### src/rtl/ppu_mem_arbiter.sv
// Arbitrates the single-port VRAM and OAM RAMs between the CPU, the PPU fetch
// port and the FF46-triggered OAM DMA engine, applying PPU-mode access gating.
module ppu_mem_arbiter #(
  parameter int DMA_BYTE_CYCLES = 4,
  parameter int DMA_LEN         = 160,
  parameter int DMA_START_DELAY = 1
) (
  input  logic        clk,
  input  logic        rst,
  input  logic [1:0]  ppu_mode,
  input  logic        lcd_en,
  input  logic [15:0] cpu_addr,
  input  logic        cpu_rd,
  input  logic        cpu_wr,
  input  logic [7:0]  cpu_wdata,
  output logic [7:0]  cpu_rdata,
  output logic        cpu_hit,
  input  logic        ppu_rd,
  input  logic [15:0] ppu_addr,
  output logic [7:0]  ppu_rdata,
  output logic [12:0] vram_addr,
  output logic        vram_we,
  output logic [7:0]  vram_wdata,
  input  logic [7:0]  vram_rdata,
  output logic [7:0]  oam_addr,
  output logic        oam_we,
  output logic [7:0]  oam_wdata,
  input  logic [7:0]  oam_rdata,
  output logic [15:0] dma_src_addr,
  output logic        dma_src_rd,
  input  logic [7:0]  dma_src_data,
  output logic        dma_active
);

  typedef enum logic [2:0] {S_IDLE, S_START, S_READ, S_WRITE, S_WAIT} dma_state_t;
  typedef enum logic [1:0] {SRC_FF, SRC_VRAM, SRC_OAM, SRC_REG} rd_src_t;

  localparam logic [7:0] LAST_IDX   = 8'(DMA_LEN - 1);
  localparam logic [7:0] START_LAST = 8'(DMA_START_DELAY - 1);
  localparam logic [7:0] WAIT_LAST  = 8'(DMA_BYTE_CYCLES - 3);
  localparam bit         HAS_START  = (DMA_START_DELAY > 0);
  localparam bit         HAS_WAIT   = (DMA_BYTE_CYCLES > 2);

  dma_state_t state_q, state_d;
  logic [7:0] idx_q, idx_d;
  logic [7:0] cnt_q, cnt_d;
  logic [7:0] ff46_q, ff46_d;
  logic [7:0] src_hi_q, src_hi_d;
  rd_src_t    cpu_src_q, cpu_src_d;
  rd_src_t    ppu_src_q, ppu_src_d;

  logic cpu_is_vram, cpu_is_oam, cpu_is_reg, cpu_acc;
  logic ppu_vram, ppu_oam;
  logic vram_busy, oam_busy;
  logic cpu_vram_ok, cpu_oam_ok;
  logic dma_wr, dma_kick, byte_done;

  assign cpu_is_vram = (cpu_addr[15:13] == 3'b100);
  assign cpu_is_oam  = (cpu_addr[15:8] == 8'hFE) && (cpu_addr[7:0] < 8'hA0);
  assign cpu_is_reg  = (cpu_addr == 16'hFF46);
  assign cpu_acc     = cpu_rd || cpu_wr;
  assign cpu_hit     = cpu_is_vram || cpu_is_oam || cpu_is_reg;

  assign ppu_vram = ppu_rd && (ppu_addr[15:13] == 3'b100);
  assign ppu_oam  = ppu_rd && (ppu_addr[15:8] == 8'hFE) && (ppu_addr[7:0] < 8'hA0);

  assign dma_active = (state_q != S_IDLE);
  assign dma_wr     = (state_q == S_WRITE);
  assign dma_kick   = cpu_wr && cpu_is_reg;

  assign vram_busy   = lcd_en && (ppu_mode == 2'd3);
  assign oam_busy    = dma_active || (lcd_en && ppu_mode[1]);
  // The PPU owns a port whenever it reads that memory; a concurrent CPU access is dropped.
  assign cpu_vram_ok = cpu_acc && cpu_is_vram && !vram_busy && !ppu_vram;
  assign cpu_oam_ok  = cpu_acc && cpu_is_oam && !oam_busy && !ppu_oam;

  // Request stage: RAM port muxing
  always_comb begin
    vram_addr  = 13'h0;
    vram_we    = 1'b0;
    vram_wdata = 8'h0;
    if (ppu_vram) begin
      vram_addr = ppu_addr[12:0];
    end else if (cpu_vram_ok) begin
      vram_addr  = cpu_addr[12:0];
      vram_we    = cpu_wr;
      vram_wdata = cpu_wr ? cpu_wdata : 8'h0;
    end

    oam_addr  = 8'h0;
    oam_we    = 1'b0;
    oam_wdata = 8'h0;
    if (dma_wr) begin
      oam_addr  = idx_q;
      oam_we    = (idx_q <= 8'h9F);
      oam_wdata = dma_src_data;
    end else if (ppu_oam) begin
      oam_addr = ppu_addr[7:0];
    end else if (cpu_oam_ok) begin
      oam_addr  = cpu_addr[7:0];
      oam_we    = cpu_wr;
      oam_wdata = cpu_wr ? cpu_wdata : 8'h0;
    end

    dma_src_rd   = (state_q == S_READ);
    dma_src_addr = dma_src_rd ? {src_hi_q, idx_q} : 16'h0;
  end

  always_comb begin
    cpu_src_d = SRC_FF;
    if (cpu_rd) begin
      if (cpu_is_reg)       cpu_src_d = SRC_REG;
      else if (cpu_vram_ok) cpu_src_d = SRC_VRAM;
      else if (cpu_oam_ok)  cpu_src_d = SRC_OAM;
    end
    ppu_src_d = SRC_FF;
    if (ppu_vram)                ppu_src_d = SRC_VRAM;
    else if (ppu_oam && !dma_wr) ppu_src_d = SRC_OAM;
  end

  // DMA sequencer
  always_comb begin
    state_d   = state_q;
    idx_d     = idx_q;
    cnt_d     = cnt_q;
    ff46_d    = ff46_q;
    src_hi_d  = src_hi_q;
    byte_done = 1'b0;
    case (state_q)
      S_START: begin
        if (cnt_q == START_LAST) begin
          state_d = S_READ;
          cnt_d   = 8'h0;
        end else begin
          cnt_d = cnt_q + 8'h1;
        end
      end
      S_READ:  state_d = S_WRITE;
      S_WRITE: begin
        if (HAS_WAIT) begin
          state_d = S_WAIT;
          cnt_d   = 8'h0;
        end else begin
          byte_done = 1'b1;
        end
      end
      S_WAIT: begin
        if (cnt_q == WAIT_LAST) byte_done = 1'b1;
        else                    cnt_d = cnt_q + 8'h1;
      end
      default: ;
    endcase
    if (byte_done) begin
      if (idx_q == LAST_IDX) begin
        state_d = S_IDLE;
      end else begin
        idx_d   = idx_q + 8'h1;
        state_d = S_READ;
      end
    end
    // A new FF46 write always restarts the transfer; echo RAM sources fold down by 0x2000.
    if (dma_kick) begin
      ff46_d   = cpu_wdata;
      src_hi_d = (cpu_wdata >= 8'hE0) ? (cpu_wdata & 8'hDF) : cpu_wdata;
      idx_d    = 8'h0;
      cnt_d    = 8'h0;
      state_d  = HAS_START ? S_START : S_READ;
    end
  end

  always_ff @(posedge clk) begin
    if (rst) begin
      state_q   <= S_IDLE;
      idx_q     <= 8'h0;
      cnt_q     <= 8'h0;
      ff46_q    <= 8'h0;
      cpu_src_q <= SRC_FF;
      ppu_src_q <= SRC_FF;
    end else begin
      state_q   <= state_d;
      idx_q     <= idx_d;
      cnt_q     <= cnt_d;
      ff46_q    <= ff46_d;
      cpu_src_q <= cpu_src_d;
      ppu_src_q <= ppu_src_d;
    end
    src_hi_q <= src_hi_d;
  end

  // Data stage: source chosen by the grant registered in the request cycle
  always_comb begin
    case (cpu_src_q)
      SRC_VRAM: cpu_rdata = vram_rdata;
      SRC_OAM:  cpu_rdata = oam_rdata;
      SRC_REG:  cpu_rdata = ff46_q;
      default:  cpu_rdata = 8'hFF;
    endcase
    case (ppu_src_q)
      SRC_VRAM: ppu_rdata = vram_rdata;
      SRC_OAM:  ppu_rdata = oam_rdata;
      default:  ppu_rdata = 8'hFF;
    endcase
  end

endmodule

### config.mk
export PLATFORM = asap7
export DESIGN_NAME = ppu_mem_arbiter
export DESIGN_NICKNAME = d
export VERILOG_FILES = /design/src/rtl/ppu_mem_arbiter.sv
export SDC_FILE = /design/constraint.sdc
export NUM_CORES = 1
export LEC_CHECK = 0
export ABC_AREA = 1
export BUFFER_PORTS_ARGS = -buffer_cell BUFx2_ASAP7_75t_R
export CAP_MARGIN = 20
export CORE_MARGIN = 1.5
export CORE_UTILIZATION = 56
export CORNER = TC
export DETAILED_ROUTE_END_ITERATION = 16
export PLACE_DENSITY = 0.95
export SKIP_CTS_REPAIR_TIMING = 1
export SLEW_MARGIN = 30
export SYNTH_ARGS = -nofsm -noshare
export SYNTH_HDL_FRONTEND = slang
export SYNTH_SLANG_ARGS = --single-unit
### constraint.sdc
# times in ps, capacitances in fF
create_clock -name clk -period 540 [get_ports clk]
set_input_delay 27 -clock clk [delete_from_list [all_inputs] [get_ports clk]]
set_output_delay 27 -clock clk [all_outputs]
set_load 10 [all_outputs]
Yosys cells after proc, flatten, opt, wreduce, memory -nomap -nowiden

Index checks and enable logic that the tools add are counted.

$add $sub $neg: 2
Multipliers: 0
Div/mod/pow operators: 0
Order comparisons: 4
Equality and inequality tests: 20
Shift-type cells: 0
Muxes and demuxes: 34
Bitwise logic cells: 2
Reductions and logical operators: 35

Operators by type and width:

| cell                                                            | count |
|---|---|
| 8-bit 2-to-1 mux                                                | 11 |
| 8-bit one-hot mux with 3 select lines                           | 2 |
| 13-bit 2-to-1 mux                                               | 2 |
| 8-bit == test, second input constant                            | 3 |
| 8-bit by 1-bit adder with 8-bit output, second input constant   | 2 |
| 16-bit == test, second input constant                           | 1 |
| 8-bit less-than comparator, second input constant               | 2 |
| 16-bit 2-to-1 mux                                               | 1 |
| 8-bit one-hot mux with 2 select lines                           | 1 |
| 1-bit logical AND                                               | 14 |
| 2-bit 2-to-1 mux                                                | 5 |
| 3-bit == test, second input constant                            | 3 |
| 1-bit 2-to-1 mux                                                | 9 |
| 3-bit one-hot mux with 3 select lines                           | 1 |
| 2-bit == test, second input constant                            | 4 |
| 8-bit by 1-bit == test with 1-bit output, second input constant | 1 |
| 8-bit >= comparator, second input constant                      | 1 |
| 8-bit <= comparator, second input constant                      | 1 |
| 8-bit zero test                                                 | 1 |
| 2-bit AND reduction                                             | 4 |
| 3-bit by 2-bit == test with 1-bit output, second input constant | 2 |
| 3-bit 2-to-1 mux                                                | 2 |
| 3-bit nonzero test                                              | 2 |
| 2-bit OR reduction                                              | 3 |
| other kinds (10)                                                | 19 |

Bits in registers: 39
Latch bits: 0
Memory bits (writable): 0
ROM bits: 0
Output and inout bits: 74
Word-level logic and storage cells: 107
Memories: 0

Logic depth before layout (Yosys ltp)

Gate-level depths: netlist of run 1.

Depth after elaboration: 8
Gate-level depth with buffers: 9

Worst setup path before layout of run 1

OpenSTA, ideal clock, no wires.

Path kind: flip-flop to output port
Start: register state_q[2]
End: output port oam_addr[6]
Data arrival time: 248.7 ps
Required time: 513.0 ps
Slack: 264.3 ps
Stages on the path, launching flop included: 8
Cells stage by stage: DFFHQNx1 INVx3 NOR2x1 NAND2x1 BUFx2 AND2x2 NAND2x1 NAND2x1

Word-level cells in the longest chain between the ends: 8
Elaborated cells between the ends (all ways): 9
Those cells by class: eq/ne (1); mux (3); reduce/logical (5)

RTL lines:

| element                        | line | text |
|---|---|---|
| start: declaration             | 44   | `dma_state_t state_q, state_d;` |
| start signal: assignment       | 180  | `state_q <= state_d;` |
| 3-bit nonzero test             | 67   | `assign dma_active = (state_q != S_IDLE);` |
| 1-bit logical OR               | 72   | `assign oam_busy = dma_active \|\| (lcd_en && ppu_mode[1]);` |
| 1-bit zero test                | 75   | `assign cpu_oam_ok = cpu_acc && cpu_is_oam && !oam_busy && !ppu_oam;` |
| 1-bit logical AND (2 in a row) | 75   |  |
| 8-bit 2-to-1 mux               | 99   | `end else if (cpu_oam_ok) begin` |
| 8-bit 2-to-1 mux               | 97   | `end else if (ppu_oam) begin` |
| 8-bit 2-to-1 mux (*)           | 93   | `if (dma_wr) begin` |
| end: declaration               | 25   | `output logic [7:0] oam_addr,` |

Every way passes the cells marked *; elsewhere a longest branch is shown, timed or not.

Final worst setup path of run 1

Start: register state_q[2]
End: output port oam_addr[1]

The elaborated chain is that of the path after synthesis.

==> out/metrics.csv, run 1 <==
metric,value,unit
status,finished with violations,
ys_ff_latch,39,
antenna_cells,0,
m2Wirelength,422,um
post-place-ws,207.3,ps
yosys.area.top_type,DFFHQNx1,
die_y,12.65,um
violations,hold timing,
maxSlewViolCount,0,
drtIter0Drc,93,
critical_path_class,reg2out,
maxCapViolCount,0,
drcViolationCount,0,
swShare,49.13,%
crit_family,simple AND/OR/NAND/NOR gates,
final_core_util,70.63,%
p_sw,0.1438,mW
m4_length,136,um
place.detailed.hpwl,1129,um
yosys.area.top_type_share,21.80,%
gp_congestion,0.5548,
finalCritPeriodShare,74.81,%
final-setup-viol-count,0,
powerDensity,4561,mW/mm^2
grt_pass1_vias,4298,
finalCriticalPeriod,404.0,ps
overflow,0,
layout-drive-gt1-share,36.02,%
cts_buffers,5,
dieWidth,12.65,um
hold_viol,1,
core_area,90.83,sq um
dpl_cell_area,63.25,sq um
final_cells,678,
track_usage,9.695,%
path_max_fanout,9,
clk-insertion-delay-late,55,ps
port_buffers,145,
layout.nets,680,
p_total,0.2926,mW
ctsRootBufferMaster,BUFx2,
synth.distinct_cells,30,
vias_per_cell,6.611,
wl_per_cell,1.931,um
pin_count,146,
drtPass1Iterations,6,
synth_cells,471,
syn_to_final_growth,22.97,%
yosys_warnings,1,
cp-start-kind,register,
dieArea,160.0,sq um
area.sequential,11.37,sq um
synth.area.top_cells,"DFFHQNx1 22%, NAND2x1 11%, AOI21x1 9.8%",
power_frac_comb,52.2,%
cp_num_buf_inv,2,
crit_path_cell_trace,INVx3 > NOR2x1 > NAND2x1 > AND3x1 > AOI21x1 > NAND2x1 > BUFx2,
clock_skew,4.730,ps
syn_nets,543,
clockBufferDepth,2,
cts_tree,done,
min_path_type,in2reg,
placementRows,35,
dp_cells,668,
syn_area,52.17,sq um
cp_common_cell,NAND2x1,
crit_slowest_cell,AND3x1,
detail-route-antenna-nets,0,
final.setup.tns,0,ps
stdcell_area,64.15,sq um
vias,4482,
cts_max_level,2,
syn_area_per_cell,0.1108,sq um
timing.hold.ws,-0.1168,ps
wl,1309,um
max-vdd-ir-drop,2.378,mV
slowest_delay,80,ps
cts_num_sinks,39,
path_clk_slew,35,ps
rsz0062_at_grt,false,
fmax,2.476,GHz
end_kind,output port,
worstPathRequired,513,ps
p_leak,61.08,nW
initial_core_util,57.43,%
slew_headroom,43.62,%
grt_max_degree,16,
multiInputGateArea,34.88,sq um
yosysSeqAreaShare,21.80,%
setup_slack,136.0,ps
p_int,0.1488,mW
critPathArrivalTime,377,ps
fillers,430,
pwr-share-clk,16.6,%
m3WireLength,658,um
grt_pass1_wl,2061,um
tightest_slew,180.4,ps
seq_power_share,31.2,%
==> power groups by stage <==
stage	Clock [mW]	Combinational (mW)	Sequential, mW
5_1_grt	0.0504	0.158	0.0915
3_3_place_gp	0	0.151	0.0950
2_1_floorplan	0	0.118	0.0947
3_5_place_dp	0	0.152	0.0951
4_1_cts	0.0480	0.153	0.0913
6_report	0.0486	0.153	0.0913
==> synthesized netlist by cell type (all sizes together) <==
master  number
OR4          1
OAI21       31
NAND3       18
AND2        26
NOR2        56
AO22         1
DFFHQN      39
AO21         6
OAI22       13
AO221        7
AOI21       44
OA21        12
AND3        11
BUF         19
XOR2         9
AND4         3
OR3          3
AOI22        8
INV         96
NAND2       66
NOR3         2
==> flip-flops by register name, summed over array words and instances (netlist names) <==
register	count
src_hi_q	8
ff46_q	8
idx_q	8
state_q	3
cnt_q	8
ppu_src_q	2
cpu_src_q	2
==> cell families (layout without fill, tap and decap cells) <==
family	Yosys count	in the layout	share of synthesized area, %
compound gates	122	122	28.20
simple gates	186	186	35.86
flops	39	39	21.80
xor+xnor	9	9	2.795
buf+inv	115	252	11.35
==> path summary, 6_finish.rpt <==
path / startpoint / endpoint / slack [ps] / depth (start not counted)
setup / recovery: state_q[2] / oam_addr[1] / 136 / 7
hold reg to reg: src_hi_q[1] / src_hi_q[1] / 54 / 1
setup reg to reg: state_q[2] / ppu_src_q[1] / 242 / 5
hold / removal: cpu_wdata[4] / src_hi_q[4] / -0.1 / 3
==> worst register-to-register path: stages, from the launching register on <==
cell and delay [ps]:
DFFHQNx1 72, INVx3 18, NOR2x1 20, NAND2x1 52, AND3x1 81, AND3x1 43
==> layer usage <==
| metal | GRT usage [%] | vias to the layer above | share of wire, % |
|---|---|---|---|
| M7 | 0 | - | 0 |
| M6 | 0 | 0 | 0 |
| M5 | 3.945 | 0 | 7.0 |
| M4 | 2.761 | 95 | 10 |
| M3 | 20.90 | 325 | 50 |
| M2 | 19.36 | 2297 | 32 |
| M1 | - | 1765 | - |
==> layout by cell type (no fill, tap or decap), types with 3 or more instances in the layout <==
cell type,n
BUFx2,153
INVx1,91
NAND2x1,64
NOR2x1,49
AOI21x1,44
DFFHQNx1,39
OAI21x1,31
AND2x2,26
NAND3x1,16
OAI22x1,13
OA21x2,12
AND3x1,11
AOI22x1,8
XOR2x2,8
AO221x1,7
NOR2x2,7
AO21x1,6
OR3x1,3
INVx2,3
AND4x1,3
==> final cells by class <==
type                    instances  area share, %
multi-input cells             317          54.36
flip-flops and latches         39          17.73
inverters                      96          6.705
well taps                      70          3.182
repair buffers                149          16.95
clock buffers                   7          1.068
Power figures use the tool's default switching activity.
==> run 2, diff against run 1 <==
--- a/config.mk
+++ b/config.mk
@@ -5,14 +5,14 @@
 export SDC_FILE = /design/constraint.sdc
 export NUM_CORES = 1
 export LEC_CHECK = 0
-export ABC_AREA = 1
+export ABC_AREA = 0
 export BUFFER_PORTS_ARGS = -buffer_cell BUFx2_ASAP7_75t_R
 export CAP_MARGIN = 20
 export CORE_MARGIN = 1.5
-export CORE_UTILIZATION = 56
+export CORE_UTILIZATION = 45
 export CORNER = TC
 export DETAILED_ROUTE_END_ITERATION = 16
-export PLACE_DENSITY = 0.95
+export PLACE_DENSITY = 0.89
 export SKIP_CTS_REPAIR_TIMING = 1
 export SLEW_MARGIN = 30
 export SYNTH_ARGS = -nofsm -noshare
==> constraint.sdc (replaced) <==
# times in ps, capacitances in fF
create_clock -name clk -period 330 [get_ports clk]
set_input_delay 16.5 -clock clk [delete_from_list [all_inputs] [get_ports clk]]
set_output_delay 16.5 -clock clk [all_outputs]
set_load 10 [all_outputs]
==> out/metrics.csv, run 2 <==
metric,value,unit,change
synth.area.top_cells,"DFFHQNx1 27%, NOR2x1 7.1%, AO22x1 6.2%",,
layout.nets,585,,-14%
dpl_cell_area,53.11,sq um,-16%
syn_nets,427,,-21%
drtPass1Iterations,6,,unchanged
finalCritPeriodShare,101.7,%,
m2Wirelength,422,um,unchanged
detail-route-antenna-nets,0,,unchanged
dp_cells,551,,-18%
pin_count,146,,unchanged
worstPathRequired,314,ps,-200 ps
min_path_type,in2reg,,
antenna_cells,0,,unchanged
track_usage,8.706,%,-0.99 points
path_max_fanout,8,,-1
cts_tree,done,,
place.detailed.hpwl,995.8,um,-12%
async_flop_share,0,%,unchanged
overflow,0,,unchanged
yosys_warnings,1,,unchanged
m3WireLength,600,um,-8.8%
status,finished with violations,,
layout_commonest_cell,BUFx2,,
synthTopCellsByCount,"39 x DFFHQNx1, 34 x NOR2x1, 33 x INVx1",,
grt_max_degree,34,,+18
clock_skew,5.849,ps,+1.119 ps
cts_max_level,2,,unchanged
maxCapViolCount,0,,unchanged
max-vdd-ir-drop,1.815,mV,-24%
cts_num_sinks,39,,unchanged
port_buffers,145,,unchanged
finalCriticalPeriod,335.6,ps,
ys_ff_latch,39,,unchanged
maxSlewViolCount,0,,unchanged
final_cells,584,,-14%
die_y,12.67,um,+0.16%
synth.most_common_cell,DFFHQNx1,,
rsz0062_at_grt,true,,
ctsRootBufferMaster,BUFx2,,
layout_common_cells,"139 x BUFx2, 38 x DFFHQNx1, 33 x NOR2x1",,
violations,setup timing,,
stdcell_area,57.63,sq um,-10%
fmax,2.979,GHz,
syn_area,42.09,sq um,-19%
end_kind,output port,,
syn_area_per_cell,0.1186,sq um,+7.1%
synth.distinct_cells,32,,+6.7%
yosys.area.top_type,DFFHQNx1,,
path_clk_slew,39,ps,+4 ps
wl_per_cell,2.163,um,+12%
dieArea,160.6,sq um,+0.32%
clk-insertion-delay-late,55,ps,about the same
syn_to_final_growth,36.93,%,
powerDensity,4708,mW/mm^2,+3.2%
placementRows,35,,unchanged
cp-start-kind,register,,
dieWidth,12.67,um,+0.16%
drcViolationCount,0,,unchanged
gp_congestion,0.5727,,+3.2%
m4_length,147,um,+8.1%
final-setup-viol-count,10,,+10
setup_slack,-5.647,ps,-141.7 ps
vias_per_cell,7.135,,+7.9%
p_total,0.2713,mW,-7.3%
wl,1263,um,-3.5%
tightest_slew,100.3,ps,-80.11 ps
crit_path_cell_trace,AND3x1 > AND3x1 > OA211x2 > BUFx6f > AO32x1 > BUFx6f,,
yosys.area.top_type_share,27.02,%,+5.2 points
initial_core_util,46.34,%,-11 points
vias,4167,,-7.0%
clockBufferDepth,2,,unchanged
slew_headroom,68.66,%,+25 points
grt_pass1_wl,1871,um,-9.2%
crit_slowest_cell,DFFHQNx1,,
critical_path_class,reg2out,,
hold_viol,0,,-1
cts_buffers,5,,unchanged
layout-drive-gt1-share,53.31,%,+17 points
core_area,90.83,sq um,unchanged
critPathArrivalTime,319,ps,-58 ps
synth_cells,355,,-25%
drtIter0Drc,100,,+7.5%
p_leak,65.25,nW,+6.8%
grt_pass1_vias,3741,,-13%
slowest_delay,77,ps,-3 ps
yosysSeqAreaShare,27.02,%,+5.2 points
synthFlopType,DFFHQNx1,,
run 2: cell types whose count changed in the layout (fill, tap and decap cells not counted), sizes merged, moves of 18 or more:
cell	before	now
NAND3	18	0
NAND2	66	29
INV	96	35
BUF	156	182
AO21	6	24
OAI21	31	4
AO22	1	20
AOI21	44	5
NOR2	56	34
run 2: cells by family after synthesis:
family | after synthesis | synth area share (%)
xor+xnor | 4 | 1.559
buf+inv | 58 | 8.590
simple gates | 137 | 30.34
flops | 39 | 27.02
compound gates | 117 | 32.49
run 2: stage by stage:
| step | setup TNS, ps | util (%) | hold WS, ps | worst slack [ps] |
|---|---|---|---|---|
| 6_report | -32.91 | 63.45 | 1.568 | -5.647 |
| 5_1_grt | -230.8 | 63.45 | 0.01915 | -14.51 |
| 4_1_cts | -377.6 | 59.29 | -29.46 | -34.17 |
| 3_5_place_dp | 0 | 58.48 | 35.50 | 30.89 |
| 3_3_place_gp | 0 | 58.48 | 35.49 | 39.89 |
| 2_1_floorplan | 0 | - | 13.84 | 49.84 |
run 2: layout make-up:
type | instances | area (sq um)
clock buffers | 6 | 0.5686
clock inverters | 2 | 0.1750
multi-input cells | 258 | 27.21
inverters | 33 | 1.473
fillers | 415 | 33.20
flip-flops and latches | 39 | 11.39
repair buffers | 176 | 14.78
well taps | 70 | 2.041
run 2: final timing paths:
kind | from | endpoint | slack [ps] | depth (start not counted)
hold reg to reg | src_hi_q[5] | src_hi_q[5] | 53 | 1
hold / removal | cpu_wdata[0] | src_hi_q[0] | 2 | 3
setup / recovery | state_q[1] | oam_wdata[6] | -6 | 6
setup reg to reg | state_q[2] | cnt_q[4] | 5 | 8
run 2: worst max-delay path: cells and delay by family, from the launching register on:
| family | cells | cell delay, ps |
|---|---|---|
| flip-flops | 1 | 77 |
| AO/OA/AOI/OAI | 2 | 70 |
| buffers and inverters | 2 | 50 |
| AND/OR/NAND/NOR | 2 | 63 |
run 2: power by group:
group | leakage [nW] | switching, mW | internal [mW]
combinational | 55.9 | 0.0291 | 0.0217
clock | 0.853 | 0.0505 | 0.0314
sequential | 8.52 | 0.000174 | 0.138
run 2: metal layers:
layer	vias up	GRT usage [%]	part of all wire [%]
M1	1602	-	-
M2	2117	18.96	33
M3	346	17.46	48
M4	102	2.297	12
M5	0	3.643	7.3
M6	0	0	0
M7	-	0	0
==> run 3, diff against run 2 <==
==> constraint.sdc (replaced) <==
# times in ps, capacitances in fF
create_clock -name clk -period 330 [get_ports clk]
set_input_delay 16.5 -clock clk [delete_from_list [all_inputs] [get_ports clk]]
set_output_delay 16.5 -clock clk [all_outputs]
set_load 0.5 [all_outputs]
==> out/metrics.csv, run 3 (synthesis gave the netlist of run 2 again) <==
metric,value,unit,change
status,finished clean,,
worstPathRequired,314,ps,about the same
detail-route-antenna-nets,0,,unchanged
path_max_fanout,8,,unchanged
min_path_type,in2reg,,
crit_family,compound AO/OA/AOI/OAI gates,,
grt_pass1_wl,1883,um,+0.64%
dp_cells,552,,+0.18%
cts_num_sinks,39,,unchanged
layout.nets,581,,-0.68%
vias,4249,,+2.0%
initial_core_util,46.34,%,unchanged
layout-drive-gt1-share,52.35,%,-0.95 points
pin_count,146,,unchanged
place.detailed.hpwl,1001,um,+0.51%
die_y,12.67,um,unchanged
drcViolationCount,0,,unchanged
layout_common_cells,"169 x BUFx2, 39 x DFFHQNx1, 33 x NOR2x1",,
drtPass1Iterations,4,,-2
antenna_cells,0,,unchanged
end_kind,output port,,
dieArea,160.6,sq um,unchanged
clock_skew,6.216,ps,+0.3675 ps
placementRows,35,,unchanged
cp_num_buf_inv,1,,-1
finalCriticalPeriod,323.8,ps,-11.81 ps
powerDensity,4686,mW/mm^2,-0.47%
hold_viol,0,,unchanged
maxSlewViolCount,0,,unchanged
fmax,3.088,GHz,+3.6%
reg2reg_depth,6,,-2
syn_to_final_growth,31.97,%,
drtIter0Drc,69,,-31%
clockBufferDepth,2,,unchanged
p_leak,57.83,nW,-11%
cts_max_level,2,,unchanged
maxCapViolCount,0,,unchanged
gp_congestion,0.5799,,+1.3%
cts_buffers,5,,unchanged
final_cells,580,,-0.68%
slew_headroom,55.25,%,-13 points
grt_pass1_vias,3786,,+1.2%
critPathArrivalTime,307,ps,-12 ps
hold_depth,3,,unchanged
core_area,90.83,sq um,unchanged
vias_per_cell,7.326,,+2.7%
rsz0062_at_grt,true,,
path_depth,6,,unchanged
cts_tree,done,,
crit_path_cell_trace,AND3x1 > AND3x1 > OA211x2 > AO22x1 > AO21x1 > BUFx2,,
tightest_slew,143.2,ps,+42.89 ps
track_usage,8.766,%,+0.060 points
crit_slowest_cell,DFFHQNx1,,
clk-insertion-delay-late,56,ps,about the same
wl_per_cell,2.186,um,+1.1%
port_buffers,145,,unchanged
layout_commonest_cell,BUFx2,,
grt_max_degree,33,,-2.9%
slowest_delay,78,ps,about the same
cp_common_cell,AND3x1,,
max-vdd-ir-drop,1.547,mV,-15%
overflow,0,,unchanged
ctsRootBufferMaster,BUFx2,,
timing.hold.ws,4.392,ps,+2.825 ps
finalCritPeriodShare,98.13,%,-3.6 points
dieWidth,12.67,um,unchanged
final-setup-viol-count,0,,-10
path_clk_slew,40,ps,about the same
wl,1268,um,+0.40%
critical_path_class,reg2out,,
cp-start-kind,register,,
## run 3: path summary, 6_finish.rpt
path	endpoint	startpoint	slack (ps)
max	oam_addr[1]	state_q[1]	6
min	src_hi_q[1]	cpu_wdata[1]	4
max reg2reg	cnt_q[4]	cnt_q[7]	35
min reg2reg	src_hi_q[5]	src_hi_q[5]	55
## run 3: area by class of cell
class,count,area (sq um)
Fill cell,452,35.28
Clock inverter,2,0.1750
Clock buffer,6,0.5686
Multi-Input combinational cell,259,27.31
Sequential cell,39,11.37
Tap cell,70,2.041
Inverter,33,1.458
Timing Repair Buffer,171,12.63
## run 3: tightest hold or removal path, delay by kind of cell
kind	cells	cell delay, ps
buffers and inverters	2	38
AO/OA/AOI/OAI	1	25
## run 3: metrics by stage
| step | setup slack, ps | setup TNS (ps) | area (sq um) | utilization [%] | power, mW |
|---|---|---|---|---|---|
| detailed placement | 40.69 | 0 | 53.20 | 58.57 | 0.1805 |
| floorplan | 49.84 | 0 | 42.09 | - | 0.1569 |
| global route | -2.274 | -9.887 | 55.55 | 61.16 | 0.2661 |
| global placement | 44.59 | 0 | 53.20 | 58.57 | 0.1800 |
| finish | 6.162 | 0 | 55.55 | 61.16 | 0.2603 |
| CTS | -18.72 | -103.4 | 53.95 | 59.39 | 0.2563 |
## run 3: power by group
group	switching [mW]	internal, mW	total, mW
combinational	0.0179	0.0214	0.0393
sequential	0.000321	0.138	0.139
clock	0.0508	0.0314	0.0822
total	0.0690	0.191	0.260
## run 3: routing by layer
metal	GRT usage [%]	wire, um	vias to the layer above
M7	0	0	-
M6	0	0	0
M5	4.070	104	0
M4	2.614	149	112
M3	17.35	593	410
M2	18.74	420	2129
M1	-	-	1598
